--- src/rtl/ex_mem_stage.sv ---
// rtl/ex_mem_stage.sv - EX->MEM pipeline stage with valid/ready flow control, flush and stall counter
//
// Purpose:
//   Holds the instruction travelling from EX to MEM. MEM can back-pressure EX
//   through out_ready. flush squashes every held entry. stall_cycles counts the
//   cycles in which MEM refuses a valid entry, and saturates at its maximum.
//
// Configuration macro: EX_MEM_SKID_EN
//   undefined : single entry, in_ready = ~out_valid | out_ready (combinational)
//   defined   : main entry plus one skid entry, in_ready = ~skid_valid (flop only)
//
// Ports:
//   clk, reset                  clock (rising edge), asynchronous active-high reset
//   flush                       squash all held entries
//   in_valid / in_ready         EX-side handshake
//   ex_*                        control bits and payload from EX
//   out_valid / out_ready       MEM-side handshake
//   mem_reg_write .. mem_branch registered control, gated by out_valid
//   mem_pc .. mem_rd            registered payload
//   stall_cycles                saturating count of out_valid & ~out_ready cycles
module ex_mem_stage #(
  parameter int PC_WIDTH      = 12,
  parameter int DATA_WIDTH    = 16,
  parameter int REGADDR_WIDTH = 3,
  parameter int CNT_WIDTH     = 16
) (
  input  logic                     clk,
  input  logic                     reset,
  input  logic                     flush,
  input  logic                     in_valid,
  output logic                     in_ready,
  input  logic                     ex_reg_write,
  input  logic                     ex_mem_read,
  input  logic                     ex_mem_write,
  input  logic                     ex_branch,
  input  logic [PC_WIDTH-1:0]      ex_pc,
  input  logic [DATA_WIDTH-1:0]    ex_alu_result,
  input  logic [DATA_WIDTH-1:0]    ex_read_data2,
  input  logic [REGADDR_WIDTH-1:0] ex_rd,
  output logic                     out_valid,
  input  logic                     out_ready,
  output logic                     mem_reg_write,
  output logic                     mem_mem_read,
  output logic                     mem_mem_write,
  output logic                     mem_branch,
  output logic [PC_WIDTH-1:0]      mem_pc,
  output logic [DATA_WIDTH-1:0]    mem_alu_result,
  output logic [DATA_WIDTH-1:0]    mem_write_data,
  output logic [REGADDR_WIDTH-1:0] mem_rd,
  output logic [CNT_WIDTH-1:0]     stall_cycles
);

  // Control bits and payload travel together as one flat word.
  localparam int PW = 4 + PC_WIDTH + 2 * DATA_WIDTH + REGADDR_WIDTH;

  logic [PW-1:0] in_pay;
  assign in_pay = {ex_reg_write, ex_mem_read, ex_mem_write, ex_branch,
                   ex_pc, ex_alu_result, ex_read_data2, ex_rd};

  logic          main_valid_q, main_valid_d;
  logic [PW-1:0] main_q, main_d;
  logic          accept, consume;

  assign accept  = in_valid & in_ready;
  assign consume = main_valid_q & out_ready;

`ifdef EX_MEM_SKID_EN
  logic          skid_valid_q, skid_valid_d;
  logic [PW-1:0] skid_q, skid_d;

  // Registered ready: EX only ever sees the skid flop, never out_ready.
  assign in_ready = ~skid_valid_q;

  always_comb begin
    main_valid_d = main_valid_q;
    main_d       = main_q;
    skid_valid_d = skid_valid_q;
    skid_d       = skid_q;
    if (flush) begin
      main_valid_d = 1'b0;
      skid_valid_d = 1'b0;
    end else if (skid_valid_q) begin
      // Stage is full and in_ready is low, so no accept can happen here.
      if (consume) begin
        main_d       = skid_q;
        skid_valid_d = 1'b0;
      end
    end else if (!main_valid_q || consume) begin
      main_valid_d = accept;
      if (accept) begin
        main_d = in_pay;
      end
    end else if (accept) begin
      // Main is held by MEM: park the newcomer behind it.
      skid_valid_d = 1'b1;
      skid_d       = in_pay;
    end
  end

  always_ff @(posedge clk or posedge reset) begin
    if (reset) begin
      skid_valid_q <= 1'b0;
      skid_q       <= '0;
    end else begin
      skid_valid_q <= skid_valid_d;
      skid_q       <= skid_d;
    end
  end
`else
  assign in_ready = ~main_valid_q | out_ready;

  always_comb begin
    main_valid_d = main_valid_q;
    main_d       = main_q;
    if (flush) begin
      main_valid_d = 1'b0;
    end else if (accept) begin
      // Covers accept-with-consume too: the new entry replaces the old, no bubble.
      main_valid_d = 1'b1;
      main_d       = in_pay;
    end else if (consume) begin
      main_valid_d = 1'b0;
    end
  end
`endif

  always_ff @(posedge clk or posedge reset) begin
    if (reset) begin
      main_valid_q <= 1'b0;
      main_q       <= '0;
    end else begin
      main_valid_q <= main_valid_d;
      main_q       <= main_d;
    end
  end

  // Stall counter: counts refused valid cycles, including a cycle that flushes.
  logic [CNT_WIDTH-1:0] stall_q, stall_d;

  always_comb begin
    stall_d = stall_q;
    if (main_valid_q && !out_ready && (stall_q != {CNT_WIDTH{1'b1}})) begin
      stall_d = stall_q + {{(CNT_WIDTH-1){1'b0}}, 1'b1};
    end
  end

  always_ff @(posedge clk or posedge reset) begin
    if (reset) begin
      stall_q <= '0;
    end else begin
      stall_q <= stall_d;
    end
  end

  logic [3:0] ctl_q;
  assign {ctl_q, mem_pc, mem_alu_result, mem_write_data, mem_rd} = main_q;

  // An invalid entry must never write memory or the register file.
  assign mem_reg_write = ctl_q[3] & main_valid_q;
  assign mem_mem_read  = ctl_q[2] & main_valid_q;
  assign mem_mem_write = ctl_q[1] & main_valid_q;
  assign mem_branch    = ctl_q[0] & main_valid_q;

  assign out_valid    = main_valid_q;
  assign stall_cycles = stall_q;

endmodule

--- config.mk ---
export PLATFORM = ihp-sg13g2
export DESIGN_NAME = ex_mem_stage
export DESIGN_NICKNAME = d
export VERILOG_FILES = /design/src/rtl/ex_mem_stage.sv
export SDC_FILE = /design/constraint.sdc
export NUM_CORES = 1
export LEC_CHECK = 0
export ABC_AREA = 1
export ABC_CLOCK_PERIOD_IN_PS = 1700
export CAP_MARGIN = 20
export CORE_MARGIN = 20
export CORE_UTILIZATION = 55
export CTS_CLUSTER_SIZE = 5
export DETAILED_ROUTE_END_ITERATION = 16
export DONT_BUFFER_PORTS = 1
export PLACE_DENSITY = 0.77
export SETUP_SLACK_MARGIN = 0.4
export SLEW_MARGIN = 20
export SYNTH_ARGS = -nofsm -noshare
export SYNTH_HDL_FRONTEND = slang
export SYNTH_SLANG_ARGS = --single-unit
--- constraint.sdc ---
create_clock -name clk -period 1.7 [get_ports clk]
set_clock_uncertainty 0.15 [all_clocks]
set_input_delay 0.255 -clock clk [delete_from_list [all_inputs] [get_ports clk]]
set_output_delay 0.255 -clock clk [all_outputs]
set_load 0.005 [all_outputs]
# Yosys cells after proc, flatten, opt, wreduce, memory -nomap -nowiden
# Index checks and enable logic that the tools add are counted.
# op_classes
multipliers	0
mux	3
n_shift	0
n_div	0
n_lt_le_gt_ge	0
n_bitwise	9
reduce_logical	5
n_eq_ne	1
add_sub_neg	1
# ops
operator	n
$add A16 B1 Y16 const B	1
$ne A16 B16 Y1 const B	1
$and A1 B1 Y1	6
$mux W1	3
$reduce_bool A3 Y1	1
$logic_and A1 B1 Y1	2
$not A1 Y1	2
$reduce_and A2 Y1	1
$logic_not A1 Y1	1
$or A1 B1 Y1	1
# totals
ram_bits	0
inputBits	56
latch_bits	0
output_inout_bits	69
n_memories	0
regBits	68
romBits	0
elab_cells	22

# Depth between registers and ports, before layout
# Gate-level depths: netlist (run 1).
# logic_depth
word_depth	5
depth_mapped	11
depth_no_buf	11

# Least setup slack after synthesis (run 1)
# OpenSTA, ideal clock, no wires.
# synth_timing
path_kind	register -> register
from	register stall_q[0] (netlist: stall_cycles[0])
to	register stall_q[0] (netlist: stall_cycles[0])
n_path_buf	1
required_ns	1.431
arrival_time_ns	1.529
path_slack_ns	-0.098
setup_time_ns	0.119
stages_incl_launch_ff	12
synth_period_minus_slack_ns	1.798
path_cell_list	dfrbpq_1 > nand2_2 > nor3_2 > nand4_1 > nor3_2 > nand3_1 > nor3_2 > nand3_1 > nand2_2 > buf_8 > nand2_2 > nand2_1
# synth_via
elab_chain_cells	2
word_cells_on_any_way	3
cone_classes	1 x add/sub; 1 x eq/ne; 1 x reduce/logical
# synth_lines
element	line_no	rtl
start, declared	138	logic [CNT_WIDTH-1:0] stall_q, stall_d;
start signal, assigned	151	stall_q <= stall_d;
parallel branches: the longest is 2 deep, another holds $add A16 B1 Y16	--	
# Several ways; the timed one is not identified.
# A chain may end at the register's enable or synchronous reset.

# Worst setup path in the final report (run 1)
# layout_timing
from	register stall_q[1] (netlist: stall_cycles[1])
to	register stall_q[3] (netlist: stall_cycles[3])
# The elaborated chain is that of the path after synthesis.

==> reports/metrics.yaml, run 1 <==
die_h_um: 141
wl_mm: 11.8
drv_cap: 0
num_rows: 25
cts_root_buf: "buf_4"
worstMarginPinSlew_ps: 239
hpwlAfterDp_mm: 7.92
syn_nets: 334
io_pins: 125
layout-drive-gt1-share_pct: 17.7
final_util_pct: 74.3
cts_tree: "done"
hold_violations: 0
p_leak_nw: 224
nNetsFinal: 402
syn_area_per_cell_um2: 20.1
clock_latency_ps: 320
start_util_pct: 58.9
vias_per_cell: 5.83
postRouteAntennaNets: 0
vias: 2074
ys_seq_area_share_pct: 59.7
drv_fanout: 1
dp_cells: 256
synth_cells: 278
run_status: "finished with violations"
finalCritPeriodShare_pct: 97.9
die_x_um: 141
vdd_drop_max_uv: 8780
start_kind: "flop"
power_density_mw_per_mm2: 600
p_total_mw: 4.22
slew_viol_final: 0
metal3_length_mm: 4.73
firstDrtPassIters: 6
crit_path_end_kind: "flop"
final_cell_area_mm2: 0.00704
yosys_warnings: 1
setup-tns-final_ps: 0
critPathKind: "reg2reg"
hold_slack_ps: 64.3
avgRoutedWirePerCell_um: 33.3
diodes: 0
nWellTaps: 0
antenna_found_initial: 0
cts.sinks: 68
grt_max_degree: 17
drc: 0
fmax_ghz: 0.601
slew_headroom_pct: 90.5
clk_path_buf_depth: 2
r2r_slack_ps: 40
fin_crit_ps: 1660
ff2ff_path_depth: 16
cp.required_ps: 1750
violations: "fanout limit"
wl_metal4_um: 278
cp_max_fo: 4
grt_overflow: 0
arrival_ps: 1720
r2r-start: "stall_cycles[1]"
grt_use_total_pct: 8.17
die_area_mm2: 0.0198
gp_congestion: 0.556
core_area_mm2: 0.00948
syn_area_mm2: 0.00558
hp-start: "out_ready"
whs_endpoint: "out_valid"
grt_first_pass_wirelength_mm: 16.9
finalSetupViolCount: 0
rsz0062_at_grt: "yes"
dp_slack_ps: 15.8
area_growth_pct: 26.2
first_iter_violations: 144
placed_area_mm2: 0.00544
clkTransAtPathRegs_ps: 30
synth_seq_cells: 68
setup_ws_ps: 36.1
metal2Wirelength_mm: 6.83
final_cells: 356
numCtsBuffers: 17
synth_cell_type_count: 18
rr_endpoint: "stall_cycles[3]"
grt_pass1_vias: 2120
io_buffers: 0
min_path_type: "in2reg"
h-tree-depth: 4
holdPathStages: 4
-- layer usage --
layer   vias up  global-route usage, %  share of wire (%)
Metal4        0                  0.238                2.3
Metal3       43                   11.6                 40
Metal1     1071                      -                  -
Metal2      960                   22.2                 58
Metal5        -                      0                  0
-- sequential cells by signal, indices dropped and copies added (netlist names) --
| register | count |
|---|---|
| main_q | 51 |
| out_valid | 1 |
| stall_cycles | 16 |
-- area by class of cell --
class	instances	area [um^2]
fill	342	2440
multi-input combinational	138	1760
inverter	16	90.7
timing repair buffer	105	1390
sequential	68	3340
clock buffer	17	392
clock inverter	12	65.3
-- cell usage after synthesis (all sizes together) --
cell	count	share of area, %
a21oi	3	0.49
buf	56	7.6
dfrbpq	68	60
inv	16	1.6
mux2	51	17
nand2	40	6.0
nand3	16	2.6
nand3b	1	0.23
nand4	1	0.20
nor2	7	0.91
nor2b	5	0.81
nor3	3	0.88
o21ai	4	0.65
xnor2	4	1.0
xor2	3	0.78
-- cell usage in the layout, fill, tap and decap left out --
cell type,count
buf_8,23
o21ai_1,4
xor2_1,3
nor3_2,3
inv_2,2
nand2_2,14
mux2_1,51
nor2b_1,3
dlygate4sd3_1,53
buf_4,4
nor2b_2,2
nand4_1,1
inv_1,26
nand3_1,16
nor2_1,4
xnor2_1,4
dfrbpq_2,4
nand3b_1,1
a21oi_1,3
nor2_2,3
dfrbpq_1,64
nand2_1,26
buf_1,34
buf_2,8
-- report_power, final --
part	internal (mW)	total, mW	switching, mW
clock	0.728	1.18	0.450
combinational	0.273	0.428	0.155
sequential	2.47	2.62	0.152
-- cell families after synthesis --
group,synth area share (%)
XOR/XNOR,1.82
flip-flops,59.7
AO/OA/AOI/OAI,1.14
AND/OR/NAND/NOR,11.6
buffers and inverters,9.17
multiplexers,16.6
-- what timing repair did --
item / in CTS / in global routing
endpoints found under the setup margin: 40 / 45
gates resized for setup: 7 / 24
pin swaps: 6 / 15
hold buffers: 53 / 0
setup buffers: 16 / 2
endpoints found under the hold margin: 55 / 0
-- worst max path at each step --
stage                         start  cells after the start                to
detailed placement  stall_cycles[0]                     11  stall_cycles[12]
global placement    stall_cycles[0]                     11  stall_cycles[12]
global route        stall_cycles[1]                     11   stall_cycles[3]
finish              stall_cycles[1]                     16   stall_cycles[3]
CTS                 stall_cycles[0]                     11   stall_cycles[3]
floorplan           stall_cycles[0]                     11   stall_cycles[9]
-- critical path, cell delays in order, from the launching register on --
cell and delay [ps]:
dfrbpq_2 220, nand2_2 70, buf_1 70, buf_1 60
buf_1 60, buf_1 60, buf_1 60, buf_1 60
buf_1 60, buf_1 60, buf_1 60, buf_1 60
buf_2 70, o21ai_1 120, nor2b_2 140, nand3_1 90
nand2_1 70
Power figures use the tool's default switching activity.
==> run 2, diff against run 1 <==
--- a/config.mk
+++ b/config.mk
@@ -13,7 +13,7 @@
 export CTS_CLUSTER_SIZE = 5
 export DETAILED_ROUTE_END_ITERATION = 16
 export DONT_BUFFER_PORTS = 1
-export PLACE_DENSITY = 0.77
+export PLACE_DENSITY = 0.74
 export SETUP_SLACK_MARGIN = 0.4
 export SLEW_MARGIN = 20
 export SYNTH_ARGS = -nofsm -noshare
==> reports/metrics.yaml, run 2 (same netlist as run 1, synthesis figures left out) <==
run_status: "finished with violations"  # unchanged
violations: "fanout limit"  # unchanged
start_kind: "flop"  # unchanged
layout_commonest_cell: "dfrbpq_1"  # unchanged
ff2ff_path_depth: 11  # was 16
placed_area_mm2: 0.00545  # was 0.00544 mm^2
hold_violations: 0  # unchanged
cts_tree: "done"  # unchanged
wl_mm: 11.5  # was 11.8 mm
h-tree-depth: 4  # unchanged
nNetsFinal: 400  # was 402
cts_root_buf: "buf_4"  # unchanged
cts.sinks: 68  # unchanged
use_metal4_pct: 0  # was 0.238%
min_path_type: "in2reg"  # unchanged
core_area_mm2: 0.00948  # unchanged
slowest_delay_ps: 220  # about the same
worstMarginPinSlew_ps: 239  # about the same
numCtsBuffers: 17  # unchanged
io_buffers: 0  # unchanged
fillers: 377  # was 342
slew_headroom_pct: 90.5  # about the same
fmax_ghz: 0.622  # was 0.601 GHz
wl_metal4_um: 109  # was 278 um
metal3_length_mm: 4.95  # was 4.73 mm
top_usage_layer: "Metal2"  # unchanged
nWellTaps: 0  # unchanged
rsz0062_at_grt: "yes"  # unchanged
register_area_mm2: 0.00334  # unchanged
vias: 1985  # was 2074
grt_first_pass_wirelength_mm: 16.5  # was 16.9 mm
final_util_pct: 73.9  # was 74.3%
cp_max_fo: 7  # was 4
die_area_mm2: 0.0198  # unchanged
finalSetupViolCount: 0  # unchanged
metal2_usage_pct: 20.5  # was 22.2%
hold_slack_ps: 13.9  # was 64.3 ps
power_density_mw_per_mm2: 596  # was 600 mW/mm^2
worst-path-buf-inv: 2  # was 11
grt_util_metal3_pct: 12.5  # was 11.6%
antenna_found_initial: 0  # unchanged
die_h_um: 141  # unchanged
first_iter_violations: 124  # was 144
grt_pass1_vias: 2119  # was 2120
vdd_drop_max_uv: 5800  # was 8780 uV
area_growth_pct: 25.5  # was 26.2%
clk_path_buf_depth: 2  # unchanged
start_util_pct: 58.9  # unchanged
drv_fanout: 1  # unchanged
cp.required_ps: 1760  # was 1750 ps
drv_cap: 0  # unchanged
diodes: 0  # unchanged
vias_per_cell: 5.61  # was 5.83
io_pins: 125  # unchanged
arrival_ps: 1670  # was 1720 ps
num_rows: 25  # unchanged
rr_endpoint: "stall_cycles[1]"  # was stall_cycles[3]
slew_viol_final: 0  # unchanged
clkTransAtPathRegs_ps: 30  # about the same
final_cell_area_mm2: 0.00701  # was 0.00704 mm^2
fin_crit_ps: 1610  # was 1660 ps
metal2Wirelength_mm: 6.45  # was 6.83 mm
startpoint: "stall_cycles[0]"  # was stall_cycles[1]
cp_top_family: "simple AND/OR/NAND/NOR gates"  # was buffers and inverters
avgRoutedWirePerCell_um: 32.5  # was 33.3 um
most-common-layout-cells: "dfrbpq_1 (64), dlygate4sd3_1 (54), mux2_1 (51), buf_1 (31), inv_1 (25)"  # was dfrbpq_1 (64), dlygate4sd3_1 (53), mux2_1 (51), buf_1 (34)
drc: 0  # unchanged
crit_slowest_cell: "dfrbpq_2"  # unchanged
cp.depth: 11  # was 16
regMostFlops: "main_q"  # unchanged
largest_reg_flops: 51  # unchanged
grt_max_degree: 17  # unchanged
setup_ws_ps: 91.4  # was 36.1 ps
die_x_um: 141  # unchanged
r2r-start: "stall_cycles[0]"  # was stall_cycles[1]
dp_slack_ps: -7.53  # was 15.8 ps
finalCritPeriodShare_pct: 94.6  # was 97.9%
multiInputGateArea_mm2: 0.00177  # was 0.00176 mm^2
layout-drive-gt1-share_pct: 18.4  # was 17.7%
hp-start: "out_ready"  # unchanged
grt_overflow: 0  # unchanged
clock_latency_ps: 330  # was 320 ps
hpwlAfterDp_mm: 7.90  # was 7.92 mm
postRouteAntennaNets: 0  # unchanged
r2r_slack_ps: 90  # was 40 ps
crit_path_end_kind: "flop"  # unchanged
grt_use_total_pct: 7.98  # was 8.17%
firstDrtPassIters: 4  # was 6
critPathKind: "reg2reg"  # unchanged
crit_end: "stall_cycles[1]"  # was stall_cycles[3]
p_leak_nw: 219  # was 224 nW
setup-tns-final_ps: 0  # unchanged
cp_cell_sequence: "nand2_2 -> nor3_2 -> nand4_1 -> nor3_2 -> nand3_1 -> nor3_2 -> nand3_1 -> buf_2 -> buf_8 -> nand3_1 -> nand2_1"  # was nand2_2 -> buf_1 -> buf_1 -> buf_1 -> buf_1 -> buf_1 -> buf_1 -> buf_1 -> buf_1 -> buf_1 -> buf_1 -> buf_2 -> o21ai_1 -> nor2b_2 -> nand3_1 -> nand2_1
gp_congestion: 0.576  # was 0.556
[run 2: changes by cell type in the layout (fill, tap and decap cells not counted), sizes merged]
cell and delta:
buf -3, dlygate4sd3 +1
[run 2: layout make-up]
class	count	share of cell area [%]
Clock buffer	17	5.59
Inverter	16	1.32
Clock inverter	12	0.932
Multi-Input combinational cell	138	25.2
Sequential cell	68	47.7
Timing Repair Buffer	103	19.3
[run 2: what timing repair did]
item,CTS,global route
gates resized for setup,18,10
hold buffers,54,0
setup endpoints to repair,51,53
pin swaps,6,9
hold endpoints to repair,54,0
setup buffers,9,6
[run 2: how the worst min path moves through the flow]
stage,depth (start not counted),end,slack [ps]
after global placement,1,main_q[47],160
final,5,stall_cycles[13],10
after floorplan,2,stall_cycles[8],130
after detailed placement,2,stall_cycles[2],160
after CTS,5,stall_cycles[13],20
after global routing,5,stall_cycles[13],10
[run 2: power breakdown]
part / internal [mW] / switching [mW] / total [mW]
combinational: 0.251 / 0.142 / 0.393
clock: 0.729 / 0.441 / 1.17
sequential: 2.47 / 0.148 / 2.61
total: 3.45 / 0.730 / 4.18
[run 2: tightest hold or removal path: stages]
cell and delay [ps]:
nor2b_2 30, inv_2 60, nor2_1 50, nand2_1 30
nand2_1 40
[run 2: metal layers]
metal	up-vias	part of all wire, %
Metal2	901	56
Metal5	-	0
Metal3	22	43
Metal4	0	0.95
Metal1	1062	-
[run 2: per-stage QoR]
stage	instances	total power [mW]
finish	354	4.18
global route	354	4.33
CTS	348	4.18
detailed placement	256	2.92
global placement	256	2.91
floorplan	278	2.87
==> run 3, diff against run 2 <==
--- a/config.mk
+++ b/config.mk
@@ -6,14 +6,13 @@
 export NUM_CORES = 1
 export LEC_CHECK = 0
 export ABC_AREA = 1
-export ABC_CLOCK_PERIOD_IN_PS = 1700
+export ABC_CLOCK_PERIOD_IN_PS = 1600
 export CAP_MARGIN = 20
-export CORE_MARGIN = 20
 export CORE_UTILIZATION = 55
 export CTS_CLUSTER_SIZE = 5
 export DETAILED_ROUTE_END_ITERATION = 16
 export DONT_BUFFER_PORTS = 1
-export PLACE_DENSITY = 0.74
+export PLACE_DENSITY = 0.71
 export SETUP_SLACK_MARGIN = 0.4
 export SLEW_MARGIN = 20
 export SYNTH_ARGS = -nofsm -noshare
==> constraint.sdc (replaced) <==
create_clock -name clk -period 1.6 [get_ports clk]
set_clock_uncertainty 0.15 [all_clocks]
set_input_delay 0.24 -clock clk [delete_from_list [all_inputs] [get_ports clk]]
set_output_delay 0.24 -clock clk [all_outputs]
set_load 0.005 [all_outputs]
==> reports/metrics.yaml, run 3 (same netlist as run 1, synthesis figures left out) <==
area_growth_pct: 28.2  # was 25.5%
violations: "fanout limit"  # unchanged
wl_mm: 11.1  # was 11.5 mm
clk_path_buf_depth: 2  # unchanged
cts_tree: "done"  # unchanged
die_h_um: 136  # was 141 um
num_rows: 26  # was 25
firstDrtPassIters: 4  # unchanged
dp_cells: 261  # was 256
fin_crit_ps: 1580  # was 1610 ps
vias: 2060  # was 1985
grt_use_total_pct: 8.49  # was 7.98%
finalCritPeriodShare_pct: 99.0  # was 94.6%
layout-drive-gt1-share_pct: 19.4  # was 18.4%
slew_viol_final: 0  # unchanged
vias_per_cell: 5.71  # was 5.61
die_area_mm2: 0.0184  # was 0.0198 mm^2
hpwlAfterDp_mm: 7.46  # was 7.90 mm
start_util_pct: 56.6  # was 58.9%
cts_root_buf: "buf_4"  # unchanged
drc: 0  # unchanged
regMostFlops: "main_q"  # unchanged
nWellTaps: 0  # unchanged
grt_pass1_vias: 2158  # was 2119
gp_congestion: 0.552  # was 0.576
min_path_type: "in2reg"  # unchanged
metal2Wirelength_mm: 6.41  # was 6.45 mm
hold_violations: 0  # unchanged
p_leak_nw: 239  # was 219 nW
h-tree-depth: 4  # unchanged
drv_fanout: 1  # unchanged
most-common-layout-cells: "dfrbpq_1 (64), dlygate4sd3_1 (54), mux2_1 (51), buf_1 (34), buf_8 (26)"  # was dfrbpq_1 (64), dlygate4sd3_1 (54), mux2_1 (51), buf_1 (31), inv_1 (25)
grt_overflow: 0  # unchanged
fmax_ghz: 0.631  # was 0.622 GHz
layout_commonest_cell: "dfrbpq_1"  # unchanged
avgRoutedWirePerCell_um: 30.7  # was 32.5 um
final_util_pct: 72.6  # was 73.9%
cp_max_fo: 4  # was 7
finalSetupViolCount: 0  # unchanged
vdd_drop_max_uv: 7800  # was 5800 uV
metal3_length_mm: 4.43  # was 4.95 mm
multiInputGateArea_mm2: 0.00177  # about the same
clock_latency_ps: 330  # about the same
crit_path_end_kind: "flop"  # unchanged
cts.sinks: 68  # unchanged
arrival_ps: 1640  # was 1670 ps
rsz0062_at_grt: "yes"  # unchanged
nNetsFinal: 407  # was 400
numCtsBuffers: 17  # unchanged
final_cells: 361  # was 354
slew_headroom_pct: 91.2  # was 90.5%
antenna_found_initial: 0  # unchanged
diodes: 0  # unchanged
worstMarginPinSlew_ps: 220  # was 239 ps
core_area_mm2: 0.00986  # was 0.00948 mm^2
power_density_mw_per_mm2: 622  # was 596 mW/mm^2
critPathKind: "reg2reg"  # unchanged
cp.required_ps: 1650  # was 1760 ps
start_kind: "flop"  # unchanged
clkTransAtPathRegs_ps: 30  # about the same
die_x_um: 136  # was 141 um
run_status: "finished with violations"  # unchanged
largest_reg_flops: 51  # unchanged
drv_cap: 0  # unchanged
io_buffers: 0  # unchanged
first_iter_violations: 118  # was 124
io_pins: 125  # unchanged
register_area_mm2: 0.00334  # unchanged
grt_max_degree: 17  # unchanged
fillers: 379  # was 377
wl_metal4_um: 236  # was 109 um
postRouteAntennaNets: 0  # unchanged
grt_first_pass_wirelength_mm: 16.3  # was 16.5 mm
run 3: changes by cell type in the layout (fill, tap and decap cells not counted), sizes merged:
cell / before / now
buf: 66 / 73
run 3: cell type report:
type | count | share of cell area [%]
clock buffer | 17 | 5.48
clock inverter | 12 | 0.913
inverter | 16 | 1.29
multi-input combinational | 138 | 24.8
sequential | 68 | 46.7
timing repair buffer | 110 | 20.9
run 3: power by group:
part	internal [mW]	switching, mW
clock network	0.775	0.469
logic	0.284	0.163
registers	2.62	0.138
total	3.68	0.770
run 3: worst max-delay path, stage by stage, from the launching register on:
cell	delay [ps]
dfrbpq_2	210
inv_1	60
nor3_2	80
nand4_1	150
nor3_2	110
nand3_1	140
buf_1	100
buf_2	80
nor2_2	60
nand2_2	60
nor2_2	90
nand2_2	70
o21ai_1	90
run 3: stage by stage:
stage	setup TNS (ps)	hold slack, ps	total power [mW]	setup slack, ps	cell area [um^2]
finish	0	16.7	4.45	16.1	7150
global placement	0	160	3.10	56.4	5520
global route	-1370	3.15	4.61	-113	7150
detailed placement	-32.3	162	3.11	-19.1	5520
floorplan	-1990	134	3.06	-159	5650
CTS	-69.2	23.9	4.46	-11.5	7030
run 3: metal layers:
metal / up-vias / part of all wire, % / GRT usage [%]
Metal1: 1078 / - / -
Metal2: 934 / 58 / 23.0
Metal3: 46 / 40 / 12.1
Metal4: 2 / 2.1 / 0.179
Metal5: - / 0.054 / 0
run 3: path summary, 6_finish.rpt:
path | end | from | slack [ps] | cells past startpoint
max | stall_cycles[15] | stall_cycles[2] | 20 | 12
min | out_valid | out_ready | 20 | 4
max reg2reg | stall_cycles[15] | stall_cycles[2] | 20 | 12
min reg2reg | stall_cycles[8] | stall_cycles[8] | 170 | 2
max in group asynchronous | main_q[19] | reset | 540 | 4
min in group asynchronous | main_q[14] | reset | 360 | 2
run 3: repair_timing:
action,in CTS,in global routing
resized for setup,14,20
endpoints found under the hold margin,57,0
pin swaps,16,7
setup buffers,15,2
setup endpoints to repair,47,65
hold buffers,54,0
